**src/rtl/mc_lsu_if.sv**
```systemverilog
// mc_lsu_if: bundles the three bus groups of the load/store unit.
//   req_*  core -> LSU request, with its req_ready handshake
//   resp_* LSU -> core completion pulse, read data and fault code
//   mem_*  LSU -> unified memory port (mem_req/mem_rdy handshake)
// Modports:
//   master - the surroundings: core control FSM and memory
//   slave  - the LSU itself
interface mc_lsu_if #(
  parameter int XLEN = 32,
  parameter int AW   = 32
);
  localparam int NB = XLEN / 8;

  logic            req_valid;
  logic            req_ready;
  logic            req_we;
  logic [1:0]      req_size;
  logic            req_unsigned;
  logic [AW-1:0]   req_addr;
  logic [XLEN-1:0] req_wdata;

  logic            resp_valid;
  logic [XLEN-1:0] resp_rdata;
  logic [1:0]      resp_fault;

  logic            mem_req;
  logic [AW-1:0]   mem_addr;
  logic            mem_we;
  logic [NB-1:0]   mem_wstrb;
  logic [XLEN-1:0] mem_wdata;
  logic            mem_rdy;
  logic [XLEN-1:0] mem_rdata;

  modport master (
    output req_valid, req_we, req_size, req_unsigned, req_addr, req_wdata,
    input  req_ready,
    input  resp_valid, resp_rdata, resp_fault,
    input  mem_req, mem_addr, mem_we, mem_wstrb, mem_wdata,
    output mem_rdy, mem_rdata
  );

  modport slave (
    input  req_valid, req_we, req_size, req_unsigned, req_addr, req_wdata,
    output req_ready,
    output resp_valid, resp_rdata, resp_fault,
    output mem_req, mem_addr, mem_we, mem_wstrb, mem_wdata,
    input  mem_rdy, mem_rdata
  );
endinterface

```
**src/rtl/mc_lsu.sv**
```systemverilog
// mc_lsu: load/store unit for the multi-cycle core's unified memory port.
// Accepts one request at a time, issues a single bus cycle with lane-aligned
// data and byte strobes, extends read data, and reports misaligned,
// illegal-size and bus-timeout faults. Any fault sets a sticky halt flag.
// Ports:
//   clk, sys_rst_n  clock and asynchronous active-low reset
//   bus             mc_lsu_if.slave (req_*, resp_*, mem_* groups)
//   halt            sticky fault flag, cleared only by reset
//   busy            high whenever the unit is not idle
module mc_lsu #(
  parameter int XLEN    = 32,
  parameter int AW      = 32,
  parameter int TIMEOUT = 255
) (
  input  logic     clk,
  input  logic     sys_rst_n,
  mc_lsu_if.slave  bus,
  output logic     halt,
  output logic     busy
);
  localparam int NB = XLEN / 8;
  localparam int OB = $clog2(NB);
  localparam bit HAS_DW = (XLEN == 64);

  localparam logic [1:0] S_IDLE   = 2'd0;
  localparam logic [1:0] S_ACCESS = 2'd1;
  localparam logic [1:0] S_RESP   = 2'd2;

  localparam logic [1:0] F_OK   = 2'b00;
  localparam logic [1:0] F_MIS  = 2'b01;
  localparam logic [1:0] F_TO   = 2'b10;
  localparam logic [1:0] F_SIZE = 2'b11;

  logic [1:0]      state;
  logic [15:0]     cnt;
  logic [1:0]      size_q;
  logic            uns_q;
  logic [OB-1:0]   off_q;
  logic [AW-1:0]   addr_q;
  logic            we_q;
  logic [NB-1:0]   wstrb_q;
  logic [XLEN-1:0] wdata_q;
  logic [XLEN-1:0] rdata_q;
  logic [1:0]      fault_q;
  logic            halt_q;

  // Request decode: fault classification, strobes and lane replication.
  logic [1:0]      req_fault;
  logic [NB-1:0]   req_strb;
  logic [XLEN-1:0] req_wrep;
  logic [OB-1:0]   req_off;

  assign req_off = bus.req_addr[OB-1:0];

  // NOTE: every output of a combinational block gets a default first, so no
  // path through the case leaves it unassigned and a latch is never inferred.
  always_comb begin
    req_fault = F_OK;
    req_strb  = '1;
    req_wrep  = '0;
    unique case (bus.req_size)
      2'b00: begin
        req_strb = NB'(1) << req_off;
        req_wrep = {NB{bus.req_wdata[7:0]}};
      end
      2'b01: begin
        if (bus.req_addr[0]) req_fault = F_MIS;
        req_strb = NB'(2'b11) << req_off;
        req_wrep = {(NB/2){bus.req_wdata[15:0]}};
      end
      2'b10: begin
        if (|bus.req_addr[1:0]) req_fault = F_MIS;
        req_strb = NB'(4'hF) << req_off;
        req_wrep = {(NB/4){bus.req_wdata[31:0]}};
      end
      default: begin
        if (!HAS_DW)                 req_fault = F_SIZE;
        else if (|bus.req_addr[2:0]) req_fault = F_MIS;
        req_strb = '1;
        req_wrep = bus.req_wdata;
      end
    endcase
    // Loads read the whole word; the lane is picked out on return.
    if (!bus.req_we) begin
      req_strb = '1;
      req_wrep = '0;
    end
  end

  // Read-data lane extraction and sign/zero extension.
  logic [XLEN-1:0] lane;
  logic [XLEN-1:0] ext;

  assign lane = bus.mem_rdata >> {off_q, 3'b000};

  always_comb begin
    ext = lane;
    unique case (size_q)
      2'b00:   ext = uns_q ? XLEN'(lane[7:0])  : XLEN'($signed(lane[7:0]));
      2'b01:   ext = uns_q ? XLEN'(lane[15:0]) : XLEN'($signed(lane[15:0]));
      2'b10:   ext = uns_q ? XLEN'(lane[31:0]) : XLEN'($signed(lane[31:0]));
      default: ext = lane;
    endcase
  end

  // NOTE: state registers use non-blocking assignments so all flops update
  // together at the edge regardless of statement order.
  // NOTE: the datapath registers are reset as well, because every bus and
  // response output must read 0 straight out of reset.
  always_ff @(posedge clk or negedge sys_rst_n) begin
    if (!sys_rst_n) begin
      state   <= S_IDLE;
      cnt     <= '0;
      size_q  <= '0;
      uns_q   <= 1'b0;
      off_q   <= '0;
      addr_q  <= '0;
      we_q    <= 1'b0;
      wstrb_q <= '0;
      wdata_q <= '0;
      rdata_q <= '0;
      fault_q <= F_OK;
      halt_q  <= 1'b0;
    end else begin
      unique case (state)
        S_IDLE: begin
          if (bus.req_valid) begin
            size_q  <= bus.req_size;
            uns_q   <= bus.req_unsigned;
            off_q   <= req_off;
            addr_q  <= bus.req_addr & ~AW'(NB - 1);
            we_q    <= bus.req_we;
            wstrb_q <= req_strb;
            wdata_q <= req_wrep;
            cnt     <= '0;
            if (req_fault != F_OK) begin
              // Faulted requests never reach the bus.
              fault_q <= req_fault;
              rdata_q <= '0;
              halt_q  <= 1'b1;
              state   <= S_RESP;
            end else begin
              state <= S_ACCESS;
            end
          end
        end
        S_ACCESS: begin
          if (bus.mem_rdy) begin
            fault_q <= F_OK;
            rdata_q <= we_q ? '0 : ext;
            state   <= S_RESP;
          end else if (cnt == 16'(TIMEOUT - 1)) begin
            // cnt counts completed wait cycles, so mem_req is held for
            // exactly TIMEOUT cycles before giving up.
            fault_q <= F_TO;
            rdata_q <= '0;
            halt_q  <= 1'b1;
            state   <= S_RESP;
          end else begin
            cnt <= cnt + 16'd1;
          end
        end
        default: state <= S_IDLE;
      endcase
    end
  end

  assign bus.req_ready  = (state == S_IDLE);
  assign busy           = (state != S_IDLE);
  assign bus.resp_valid = (state == S_RESP);
  assign bus.resp_rdata = rdata_q;
  assign bus.resp_fault = fault_q;
  assign bus.mem_req    = (state == S_ACCESS);
  assign bus.mem_addr   = addr_q;
  assign bus.mem_we     = (state == S_ACCESS) & we_q;
  assign bus.mem_wstrb  = wstrb_q;
  assign bus.mem_wdata  = wdata_q;
  assign halt           = halt_q;
endmodule
```
**src/flat_wrapper.sv**
```systemverilog
// flat-port wrapper written by rule: the top's interface ports become plain ports
module mc_lsu_flat 
#(
  parameter int XLEN    = 32,
  parameter int AW      = 32,
  parameter int TIMEOUT = 255
)
  (clk, sys_rst_n, halt, busy, bus_req_valid, bus_req_we, bus_req_size, bus_req_unsigned, bus_req_addr, bus_req_wdata, bus_req_ready, bus_resp_valid, bus_resp_rdata, bus_resp_fault, bus_mem_req, bus_mem_addr, bus_mem_we, bus_mem_wstrb, bus_mem_wdata, bus_mem_rdy, bus_mem_rdata);
  mc_lsu_if #(.XLEN(XLEN), .AW(AW)) bus_i ();
  input  logic clk;
  input  logic sys_rst_n;
  output logic halt;
  output logic busy;
  input wire logic [$bits(bus_i.req_valid)-1:0] bus_req_valid;
  input wire logic [$bits(bus_i.req_we)-1:0] bus_req_we;
  input wire logic [$bits(bus_i.req_size)-1:0] bus_req_size;
  input wire logic [$bits(bus_i.req_unsigned)-1:0] bus_req_unsigned;
  input wire logic [$bits(bus_i.req_addr)-1:0] bus_req_addr;
  input wire logic [$bits(bus_i.req_wdata)-1:0] bus_req_wdata;
  output wire logic [$bits(bus_i.req_ready)-1:0] bus_req_ready;
  output wire logic [$bits(bus_i.resp_valid)-1:0] bus_resp_valid;
  output wire logic [$bits(bus_i.resp_rdata)-1:0] bus_resp_rdata;
  output wire logic [$bits(bus_i.resp_fault)-1:0] bus_resp_fault;
  output wire logic [$bits(bus_i.mem_req)-1:0] bus_mem_req;
  output wire logic [$bits(bus_i.mem_addr)-1:0] bus_mem_addr;
  output wire logic [$bits(bus_i.mem_we)-1:0] bus_mem_we;
  output wire logic [$bits(bus_i.mem_wstrb)-1:0] bus_mem_wstrb;
  output wire logic [$bits(bus_i.mem_wdata)-1:0] bus_mem_wdata;
  input wire logic [$bits(bus_i.mem_rdy)-1:0] bus_mem_rdy;
  input wire logic [$bits(bus_i.mem_rdata)-1:0] bus_mem_rdata;
  assign bus_i.req_valid = bus_req_valid;
  assign bus_i.req_we = bus_req_we;
  assign bus_i.req_size = bus_req_size;
  assign bus_i.req_unsigned = bus_req_unsigned;
  assign bus_i.req_addr = bus_req_addr;
  assign bus_i.req_wdata = bus_req_wdata;
  assign bus_req_ready = bus_i.req_ready;
  assign bus_resp_valid = bus_i.resp_valid;
  assign bus_resp_rdata = bus_i.resp_rdata;
  assign bus_resp_fault = bus_i.resp_fault;
  assign bus_mem_req = bus_i.mem_req;
  assign bus_mem_addr = bus_i.mem_addr;
  assign bus_mem_we = bus_i.mem_we;
  assign bus_mem_wstrb = bus_i.mem_wstrb;
  assign bus_mem_wdata = bus_i.mem_wdata;
  assign bus_i.mem_rdy = bus_mem_rdy;
  assign bus_i.mem_rdata = bus_mem_rdata;
  mc_lsu #(.XLEN(XLEN), .AW(AW), .TIMEOUT(TIMEOUT)) u_core (.clk(clk), .sys_rst_n(sys_rst_n), .bus(bus_i), .halt(halt), .busy(busy));
endmodule
```
**config.mk**
```make
export PLATFORM = ihp-sg13g2
export DESIGN_NAME = mc_lsu_flat
export DESIGN_NICKNAME = d
export VERILOG_FILES = /design/src/rtl/mc_lsu_if.sv /design/src/rtl/mc_lsu.sv /design/src/flat_wrapper.sv
export SDC_FILE = /design/constraint.sdc
export NUM_CORES = 1
export LEC_CHECK = 0
export BUFFER_PORTS_ARGS = -buffer_cell sg13g2_buf_2
export CAP_MARGIN = 5
export CORE_ASPECT_RATIO = 1.75
export CORE_MARGIN = 20
export CORE_UTILIZATION = 40
export CTS_BUF_LIST = sg13g2_buf_8
export DETAILED_ROUTE_END_ITERATION = 12
export GPL_ROUTABILITY_DRIVEN = 0
export PLACE_DENSITY = 0.67
export SLEW_MARGIN = 20
export SYNTH_ARGS = -nofsm -noshare
export SYNTH_HDL_FRONTEND = slang
export SYNTH_SLANG_ARGS = --single-unit
export TNS_END_PERCENT = 10
```
**constraint.sdc**
```tcl
create_clock -name clk -period 1.3 [get_ports clk]
set_input_delay 0 -clock clk [delete_from_list [all_inputs] [get_ports clk]]
set_output_delay 0 -clock clk [all_outputs]
set_load 0.02 [all_outputs]
```
==> summary.md, run 1 <==
| Metric | Value |
|---|---|
| Status | complete, but fails checks |
| Violated checks | max-fanout violations |
| Clock-pin slew on the worst setup and hold paths | 0.02 ns |
| Final period util | 0.953 |
| Prevailing post-synth register cell | dfrbpq_1 |
| Synth cell count leaders | dfrbpq_1, mux2_1, inv_1, nor2_1, o21ai_1 |
| Crit Path Max Fanout | 7 |
| Worst Setup Start Kind | flip-flop |
| Post-synthesis register bit count | 125 |
| Clock buffer depth | 3 |
| Number of fill cells | 1442 |
| Top-count cell post-synth | dfrbpq_1 |
| Top-area cell type share of the netlist area | 0.540 |
| Netlist cell types | 34 |
| GRT Total Usage | 0.0914 |
| Clock root buffer | buf_8 |
| Num rows | 58 |
| ANT cells | 0 |
| Mux contribution to synthesized area | 0.116 |
| Compound-Gate Fraction of Synth Area | 0.134 |
| Drt via density | 5.81 |
| Syn avg cell area | 18.1 um2 |
| Total gr overflow | 0 |
| Routed wire length | 30.0 mm |
| Arrival @ worst endpoint | 1.42 ns |
| Top cell type by total area after synthesis | dfrbpq_1 |
| Critical path type | reg2reg |
| Setup crit end kind | flip-flop |
| First-pass GRT wire length | 44.9 mm |
| Simple-Gate Fraction of Synth Area | 0.125 |
| Post-synthesis xor/xnor area fraction | 0.0102 |
| Finished Core Util | 0.575 |
| Req. time, crit path | 1.48 ns |
| Synth warn | 1 |
| Routed Antenna Nets | 0 |
| Pins over their fanout limit | 1 |
| Pins Over Slew Limit | 0 |
| Die Y | 263 um |
| Share of cells above drive strength 1 | 0.284 |
| TritonCTS clock tree | built |
| Maxcap violations | 0 |
| Final hold violation count | 0 |
| Seq/Total Area, Yosys | 0.540 |
| Number of global-route vias before repair | 6068 |
| Main combinational cell family by area after synthesis | compound AO/OA/AOI/OAI gates |
| Number of cells after detailed placement | 880 |
| N_taps | 0 |
| Max VDD drop | 0.0153 V |
| Die footprint | 43900 um2 |
| Setup Skew | 0.00785 ns |
| Routed wl Metal4 | 860 um |
| Worst-Margin Slew | 0.273 ns |
| Relative slew slack | 0.891 |
| Die Width | 167 um |
| Core ar. | 27800 um2 |
| Largest net degree at the start of global routing | 17 |
| Final Non-Filler Cells | 1009 |
| Top area cells in the synthesized netlist | dfrbpq_1, mux2_1, o21ai_1, a21oi_1, nor2_1 |
| Count of final setup violators | 0 |
| Starting Density | 0.408 |
| I/O pin count | 212 |
| Max Fclk | 807 MHz |
| Synth Instances | 625 |
| Synth Cell Area | 11300 um2 |
| Vias | 5863 |
| IO Port Bufs | 209 |
| DR WL/cell | 29.7 um |
| Pwr dens | 1070 nW/um2 |
| Min Tclk post-route | 1.24 ns |
| CTS sink cnt | 125 |
| CTS Buf Count | 49 |
| Min-delay worst type | in2reg |
| Metal2 wire length | 16.0 mm |
| Worst-Skew Late Latency | 0.30 ns |
| Metal3 WL | 13.1 mm |
| # H-tree levels | 5 |
| DR iter-0 viols | 296 |
| Layout area overhead | 41.0% |
| TritonRoute pass-1 iters | 4 |
| Residual DRC count | 0 |
| Leakage | 872 nW |
| DP HPWL | 22.7 mm |
| Final #Nets | 1112 |
| Initial antenna violation count | 0 |
==> final cells by class <==
type                            count  area, um2  area share
Sequential cell                   125       6130       0.383
Multi-Input combinational cell    387       4380       0.274
Timing Repair Buffer              384       3960       0.248
Clock buffer                       49       1160      0.0723
Inverter                           59        334      0.0209
Clock inverter                      3       16.3     0.00102
Tie cell                            2       14.5    0.000908
==> critical path, stage by stage, from the launching register on <==
cell and delay, ns:
dfrbpq_1 0.21, nor4_2 0.15, nand4_1 0.16, o21ai_1 0.18, nand2b_2 0.08, buf_8 0.10
buf_2 0.11, a21o_1 0.12
==> final timing paths <==
kind	endpoint	depth (start not counted)	startpoint	slack [ns]
max in group asynchronous	u_core.bus.mem_wdata[5]	4	sys_rst_n	0.49
worst max-delay path	u_core.bus.resp_rdata[12]	7	u_core.cnt[11]	0.06
min in group asynchronous	u_core.bus.resp_rdata[30]	2	sys_rst_n	0.34
worst max register to register	u_core.bus.resp_rdata[12]	7	u_core.cnt[11]	0.06
worst min register to register	u_core.bus.resp_fault[1]	2	u_core.bus.resp_fault[1]	0.29
worst min-delay path	u_core.state[0]	4	bus_req_size[1]	0.03
==> layout by cell type, fill, tap and decap left out, drive strengths merged, types with 23 or more instances in the layout <==
| master | count |
|---|---|
| nand3 | 23 |
| a22oi | 28 |
| dlygate4sd3 | 75 |
| dfrbpq | 125 |
| a21o | 23 |
| nor2 | 50 |
| mux2 | 68 |
| inv | 62 |
| buf | 358 |
| o21ai | 49 |
| a21oi | 40 |
==> through the flow <==
step | TNS [ns] | hold WS (ns) | setup WS, ns | instance area [um2] | power (W)
6_report | 0 | 0.0330 | 0.0606 | 16000 | 0.0170
5_1_grt | -0.0182 | 0.0111 | -0.00556 | 16000 | 0.0178
4_1_cts | 0 | 0.00685 | 0.0664 | 15900 | 0.0171
3_5_place_dp | 0 | 0.189 | 0.0557 | 13600 | 0.0128
3_3_place_gp | 0 | 0.188 | 0.0791 | 13600 | 0.0128
2_1_floorplan | 0 | 0.0970 | 0.00617 | 11300 | 0.0108
==> sequential cells by signal, summed over array words and instances (netlist names) <==
register,flops
u_core.we_q,1
u_core.cnt,16
u_core.state,2
u_core.bus.resp_rdata,32
u_core.uns_q,1
u_core.size_q,2
u_core.bus.mem_wstrb,4
u_core.halt,1
u_core.off_q,2
u_core.bus.resp_fault,2
u_core.bus.mem_wdata,32
u_core.bus.mem_addr,30
==> repair_timing <==
action,4_1_cts,5_1_grt
endpoints found under the setup margin,0,29
setup buffers,0,2
hold buffers,74,1
endpoints found under the hold margin,79,1
resized for setup,0,3
==> power breakdown <==
group	total (W)	internal, W	switching, W
Sequential	0.00785	0.00729	0.000566
Combinational	0.00510	0.00234	0.00275
Clock	0.00409	0.00276	0.00133
==> layer usage <==
| layer | share of wire | up-vias | GRT usage |
|---|---|---|---|
| Metal1 | - | 3025 | - |
| Metal2 | 0.53 | 2717 | 0.237 |
| Metal3 | 0.44 | 121 | 0.138 |
| Metal4 | 0.029 | 0 | 0.00256 |
| Metal5 | 0 | - | 0 |
==> cells by family after synthesis <==
family	after synthesis
DFF	125
xor gates and xnor gates	8
and+or+nand+nor	161
AOI/OAI and AO/OA	148
buffers and inverters	112
muxes	70
other	1
Note: power is estimated with default switching activity, not from simulation.
==> run 2, diff against run 1 <==
--- a/config.mk
+++ b/config.mk
@@ -14,6 +14,7 @@
 export DETAILED_ROUTE_END_ITERATION = 12
 export GPL_ROUTABILITY_DRIVEN = 0
 export PLACE_DENSITY = 0.67
+export RECOVER_POWER = 25
 export SLEW_MARGIN = 20
 export SYNTH_ARGS = -nofsm -noshare
 export SYNTH_HDL_FRONTEND = slang
==> run 2 against run 1 <==
Effect of this change:
- the flow still finishes with violations (max-fanout violations)
- sequential power about the same
- final cell count stayed put
- global-route usage unchanged
- largest cell class unchanged
- highest routed layer unchanged
==> summary.md, run 2 (same netlist as run 1, synthesis figures left out) <==
| Metric | Value |
|---|---|
| Status | complete, but fails checks |
| Violated checks | max-fanout violations |
| Reg-to-reg endpoint | u_core.bus.resp_rdata[12] |
| # H-tree levels | 5 (unchanged) |
| R2R Path Start | u_core.cnt[11] |
| Die Y | 263 um (unchanged) |
| Worst Setup Start Kind | flip-flop |
| TritonCTS clock tree | built |
| Maxcap violations | 0 (unchanged) |
| CTS Buf Count | 49 (unchanged) |
| Clock buffer depth | 3 (unchanged) |
| Die footprint | 43900 um2 (unchanged) |
| Min-delay worst type | in2reg |
| Total power | 0.0168 W (-1.2%) |
| Metal3 WL | 13.1 mm (about the same) |
| Drt via density | 5.85 (+0.70%) |
| Routed Antenna Nets | 0 (unchanged) |
| Routed wire length | 30.0 mm (about the same) |
| Critical path type | reg2reg |
| Finished Core Util | 0.570 (-0.00555) |
| Vias | 5904 (+0.70%) |
| TritonRoute pass-1 iters | 4 (unchanged) |
| Initial antenna violation count | 0 (unchanged) |
| Number of global-route vias before repair | 6068 (unchanged) |
| Setup Skew | 0.00686 ns (-0.000985 ns) |
| Leakage | 869 nW (-0.28%) |
| CTS sink cnt | 125 (unchanged) |
| Num rows | 58 (unchanged) |
| Pins Over Slew Limit | 0 (unchanged) |
| Arrival @ worst endpoint | 1.42 ns (about the same) |
| Share of cells above drive strength 1 | 0.214 (-0.0704) |
| I/O pin count | 212 (unchanged) |
| DR iter-0 viols | 335 (+13%) |
| Max Fclk | 806 MHz (-0.15%) |
| Relative slew slack | 0.888 (-0.00270) |
| Worst-Margin Slew | 0.280 ns (+0.00677 ns) |
| Placement Setup Slack | 0.0557 ns (unchanged) |
| Hold EP | u_core.bus.mem_wdata[15] |
| Layout area overhead | 39.6% |
| Pins over their fanout limit | 1 (unchanged) |
| DP HPWL | 22.7 mm (unchanged) |
| Hold_sp | bus_req_wdata[15] |
| Clock-pin slew on the worst setup and hold paths | 0.02 ns (about the same) |
| Final setup margin | 0.0587 ns (-0.00186 ns) |
| R2r worst-path depth | 7 (unchanged) |
| Largest net degree at the start of global routing | 17 (unchanged) |
| Clock root buffer | buf_8 |
| Slowest CP cell | dfrbpq_1 |
| Residual DRC count | 0 (unchanged) |
| Total gr overflow | 0 (unchanged) |
| Max VDD drop | 0.0153 V (about the same) |
| Most common cell after layout, fill and taps aside | buf_2 |
| Hold depth | 4 (unchanged) |
| Worst-Skew Late Latency | 0.30 ns (about the same) |
| Core ar. | 27800 um2 (unchanged) |
| Final #Nets | 1112 (unchanged) |
| Final period util | 0.955 (+0.00143) |
| Setup crit end kind | flip-flop |
| Die Width | 167 um (unchanged) |
| Min Tclk post-route | 1.24 ns (+0.00186 ns) |
| Crit Path Max Fanout | 7 (unchanged) |
| Worst reg2reg setup slack | 0.06 ns (about the same) |
| Pwr dens | 1060 nW/um2 (-0.26%) |
| Metal2 wire length | 15.8 mm (-1.2%) |
| Req. time, crit path | 1.48 ns (about the same) |
| DR WL/cell | 29.7 um (about the same) |
| Starting Density | 0.408 (unchanged) |
| Final hold violation count | 0 (unchanged) |
| IO Port Bufs | 209 (unchanged) |
| Count of final setup violators | 0 (unchanged) |
| Max stage delay on crit path | 0.22 ns (about the same) |
| Worst path cell trace | nor4_2, nand4_1, o21ai_1, nand2b_2, buf_8, buf_2, a21o_1 |
| GRT Total Usage | 0.0914 (unchanged) |
| Most frequent cells in the layout | buf_2, buf_1, dfrbpq_1 |
| First-pass GRT wire length | 44.9 mm (unchanged) |
| N_taps | 0 (unchanged) |
| Routed wl Metal4 | 1.08 mm (+26%) |
| ANT cells | 0 (unchanged) |
## run 2: changes by cell type in the layout (fill, tap and decap cells not counted)
cell / previous run / this run
buf_1: 77 / 148
buf_4: 7 / 5
buf_2: 223 / 155
buf_8: 51 / 50
## run 2: worst max-delay path, delay by kind of cell (launching register included)
family / cells / cell delay (ns)
DFF: 1 / 0.22
and+or+nand+nor: 3 / 0.39
AOI/OAI and AO/OA: 2 / 0.31
buffers and inverters: 2 / 0.21
## run 2: cell type report
type	count	area, um2
Timing Repair Buffer	384	3800
Fill cell	1486	12000
Multi-Input combinational cell	387	4380
Inverter	59	334
Tie cell	2	14.5
Clock inverter	3	16.3
Clock buffer	49	1160
Sequential cell	125	6130
## run 2: worst max path at each step
stage                    from                   endpoint  slack [ns]
6_report       u_core.cnt[11]  u_core.bus.resp_rdata[12]        0.06
5_1_grt        u_core.cnt[11]   u_core.bus.resp_rdata[3]      -0.006
4_1_cts        u_core.cnt[11]  u_core.bus.resp_rdata[12]        0.07
3_5_place_dp   u_core.cnt[11]   u_core.bus.resp_rdata[8]        0.06
3_3_place_gp   u_core.cnt[11]  u_core.bus.resp_rdata[11]        0.08
2_1_floorplan   u_core.cnt[4]   u_core.bus.resp_rdata[6]       0.006
## run 2: where the power goes
group	switching, W	internal [W]
clock	0.00132	0.00276
combinational	0.00274	0.00217
sequential	0.000559	0.00729
## run 2: timing repair
action	CTS	global route
endpoints found under the setup margin	0	29
setup buffers	0	2
endpoints found under the hold margin	79	1
hold buffers	74	1
resized for setup	0	3
## run 2: metrics by stage
stage	hold WS [ns]	TNS [ns]	cells	cell area (um2)
2_1_floorplan	0.0970	0	626	11300
3_3_place_gp	0.188	0	880	13600
3_5_place_dp	0.189	0	880	13600
4_1_cts	0.00685	0	1006	15900
5_1_grt	0.0111	-0.0182	1009	15800
6_report	0.0322	0	1009	15800
## run 2: per-layer routing
metal	GRT usage	share of wire	up-vias
Metal1	-	-	3025
Metal5	0	0	-
Metal3	0.138	0.44	152
Metal4	0.00256	0.036	0
Metal2	0.237	0.53	2727
==> run 3, diff against run 2 <==
--- a/config.mk
+++ b/config.mk
@@ -13,7 +13,7 @@
 export CTS_BUF_LIST = sg13g2_buf_8
 export DETAILED_ROUTE_END_ITERATION = 12
 export GPL_ROUTABILITY_DRIVEN = 0
-export PLACE_DENSITY = 0.67
+export PLACE_DENSITY_LB_ADDON = 0.2
 export RECOVER_POWER = 25
 export SLEW_MARGIN = 20
 export SYNTH_ARGS = -nofsm -noshare
==> run 3 against run 2 <==
Effect of this change:
- the run still ends with max-fanout violations unresolved
- via count decreased by 0.97%
- critical path type unchanged
- clock skew increased by 0.00073 ns
- highest routed layer unchanged
- combinational power is 3% higher
- sequential power barely moved
- cell area is 0.68% higher
- fmax increased by 1.8%
==> summary.md, run 3 (same netlist as run 1, synthesis figures left out) <==
| Metric | Value |
|---|---|
| Status | complete, but fails checks |
| Violated checks | max-fanout violations |
| N_taps | 0 (unchanged) |
| GRT Total Usage | 0.0910 (-0.000446) |
| Leakage | 874 nW (+0.53%) |
| Final #Nets | 1107 (-0.45%) |
| Metal3 WL | 13.5 mm (+3.3%) |
| Core ar. | 27800 um2 (unchanged) |
| Clock root buffer | buf_8 |
| Final period util | 0.938 (-0.0164) |
| Die Width | 167 um (unchanged) |
| Share of cells above drive strength 1 | 0.279 (+0.0648) |
| Layout area overhead | 40.6% |
| TritonRoute pass-1 iters | 4 (unchanged) |
| First-pass GRT wire length | 44.7 mm (-0.40%) |
| Starting Density | 0.408 (unchanged) |
| Worst Setup Start Kind | flip-flop |
| Drt via density | 5.82 (-0.47%) |
| Metal2 wire length | 15.0 mm (-5.1%) |
| Max VDD drop | 0.0288 V (+88%) |
| Arrival @ worst endpoint | 1.40 ns (-0.02 ns) |
| CTS Buf Count | 49 (unchanged) |
| DR WL/cell | 29.6 um (-0.28%) |
| Number of global-route vias before repair | 6184 (+1.9%) |
| Largest net degree at the start of global routing | 17 (unchanged) |
| I/O pin count | 212 (unchanged) |
| Setup crit end kind | flip-flop |
| IO Port Bufs | 209 (unchanged) |
| Initial antenna violation count | 0 (unchanged) |
| Crit Path Max Fanout | 8 (+1) |
| Worst-Margin Slew | 0.293 ns (+0.0133 ns) |
| CTS sink cnt | 125 (unchanged) |
| Num rows | 58 (unchanged) |
| Critical path type | reg2reg |
| # H-tree levels | 5 (unchanged) |
| Count of final setup violators | 0 (unchanged) |
| Pins Over Slew Limit | 0 (unchanged) |
| Unrepaired setup endpoints after global routing | false |
| Vias | 5847 (-0.97%) |
| Pins over their fanout limit | 1 (unchanged) |
| Clock-pin slew on the worst setup and hold paths | 0.02 ns (about the same) |
| Die Y | 263 um (unchanged) |
| Worst-Skew Late Latency | 0.30 ns (about the same) |
| Total gr overflow | 0 (unchanged) |
| Setup Skew | 0.00759 ns (+0.000726 ns) |
| Final hold violation count | 0 (unchanged) |
| Worst reg2reg setup slack | 0.08 ns (+0.02 ns) |
| Min Tclk post-route | 1.22 ns (-0.0214 ns) |
| Worst path cell trace | mux2_1, mux4_1, and4_1, buf_1, a21oi_1, o21ai_1 |
| Relative slew slack | 0.883 (-0.00532) |
| Buf/Inv on CP | 1 (-1) |
| Fin area | 15900 um2 (+0.68%) |
| Pwr dens | 1070 nW/um2 (+0.47%) |
| Final TNS setup | 0 ns (unchanged) |
| Residual DRC count | 0 (unchanged) |
| Max stage delay on crit path | 0.24 ns (+0.02 ns) |
| Maxcap violations | 0 (unchanged) |
| Max Fclk | 820 MHz (+1.8%) |
| Min-delay worst type | in2reg |
| ANT cells | 0 (unchanged) |
| DP HPWL | 22.9 mm (+0.88%) |
| Routed wire length | 29.8 mm (-0.78%) |
| Routed wl Metal4 | 1.22 mm (+13%) |
| TritonCTS clock tree | built |
| Placed cell area | 13500 um2 (-0.56%) |
| Routed Antenna Nets | 0 (unchanged) |
| DR iter-0 viols | 190 (-43%) |
| Slowest CP cell | dfrbpq_1 |
| Die footprint | 43900 um2 (unchanged) |
| Clock buffer depth | 3 (unchanged) |
| Req. time, crit path | 1.48 ns (about the same) |
| Delay-heaviest family, CP | multiplexers |
| Most frequent cells in the layout | buf_2, dfrbpq_1, dlygate4sd3_1 |
| Most common cell after layout, fill and taps aside | buf_2 |
run 3: cell types whose count changed in the layout (fill, tap and decap cells not counted), moves of 2 or more:
cell,before,now
buf_4,5,3
buf_2,155,221
buf_8,50,52
buf_1,148,75
dlygate4sd3_1,75,77
run 3: cell type report:
type / count / area [um2]
clock inverter: 3 / 16.3
multi-input combinational: 387 / 4370
tie: 2 / 14.5
fill: 1450 / 11800
timing repair buffer: 379 / 3920
inverter: 59 / 334
sequential: 125 / 6120
clock buffer: 49 / 1160
run 3: final timing paths:
path,start,end,cells past startpoint
max reg2reg,u_core.size_q[0],u_core.bus.resp_rdata[25],6
max in group asynchronous,sys_rst_n,u_core.bus.mem_addr[19],3
min in group asynchronous,sys_rst_n,u_core.bus.mem_addr[24],2
max,u_core.size_q[0],u_core.bus.resp_rdata[25],6
min,bus_req_size[1],u_core.state[0],4
min reg2reg,u_core.bus.resp_rdata[31],u_core.bus.resp_rdata[31],2
run 3: layer usage:
metal,vias up,global-route usage,part of all wire
Metal4,0,0.00695,0.041
Metal5,-,0,0
Metal3,140,0.141,0.46
Metal1,3001,-,-
Metal2,2706,0.227,0.50
run 3: through the flow:
step	hold slack (ns)	util	worst slack [ns]	instances	total power, W
6_report	0.0398	0.573	0.0801	1004	0.0170
5_1_grt	0.0469	0.573	0.00308	1004	0.0178
4_1_cts	0.0249	0.572	0.0294	1003	0.0171
3_5_place_dp	0.190	0.485	0.0448	874	0.0128
3_3_place_gp	0.189	0.485	0.0690	874	0.0127
2_1_floorplan	0.0970	-	0.00617	626	0.0108
run 3: timing repair:
action | CTS | global route
hold endpoints to repair | 79 | 0
endpoints found under the setup margin | 0 | 31
hold buffers | 77 | 0
setup buffers | 0 | 1
resized for setup | 0 | 4
run 3: power breakdown:
group	switching, W	internal (W)	total (W)
logic	0.00271	0.00236	0.00507
registers	0.000594	0.00729	0.00788
clock network	0.00131	0.00276	0.00407
run 3: tightest hold or removal path, stage by stage:
cell and delay (ns):
buf_2 0.10, o21ai_1 0.08, nand3_1 0.05, a22oi_1 0.06
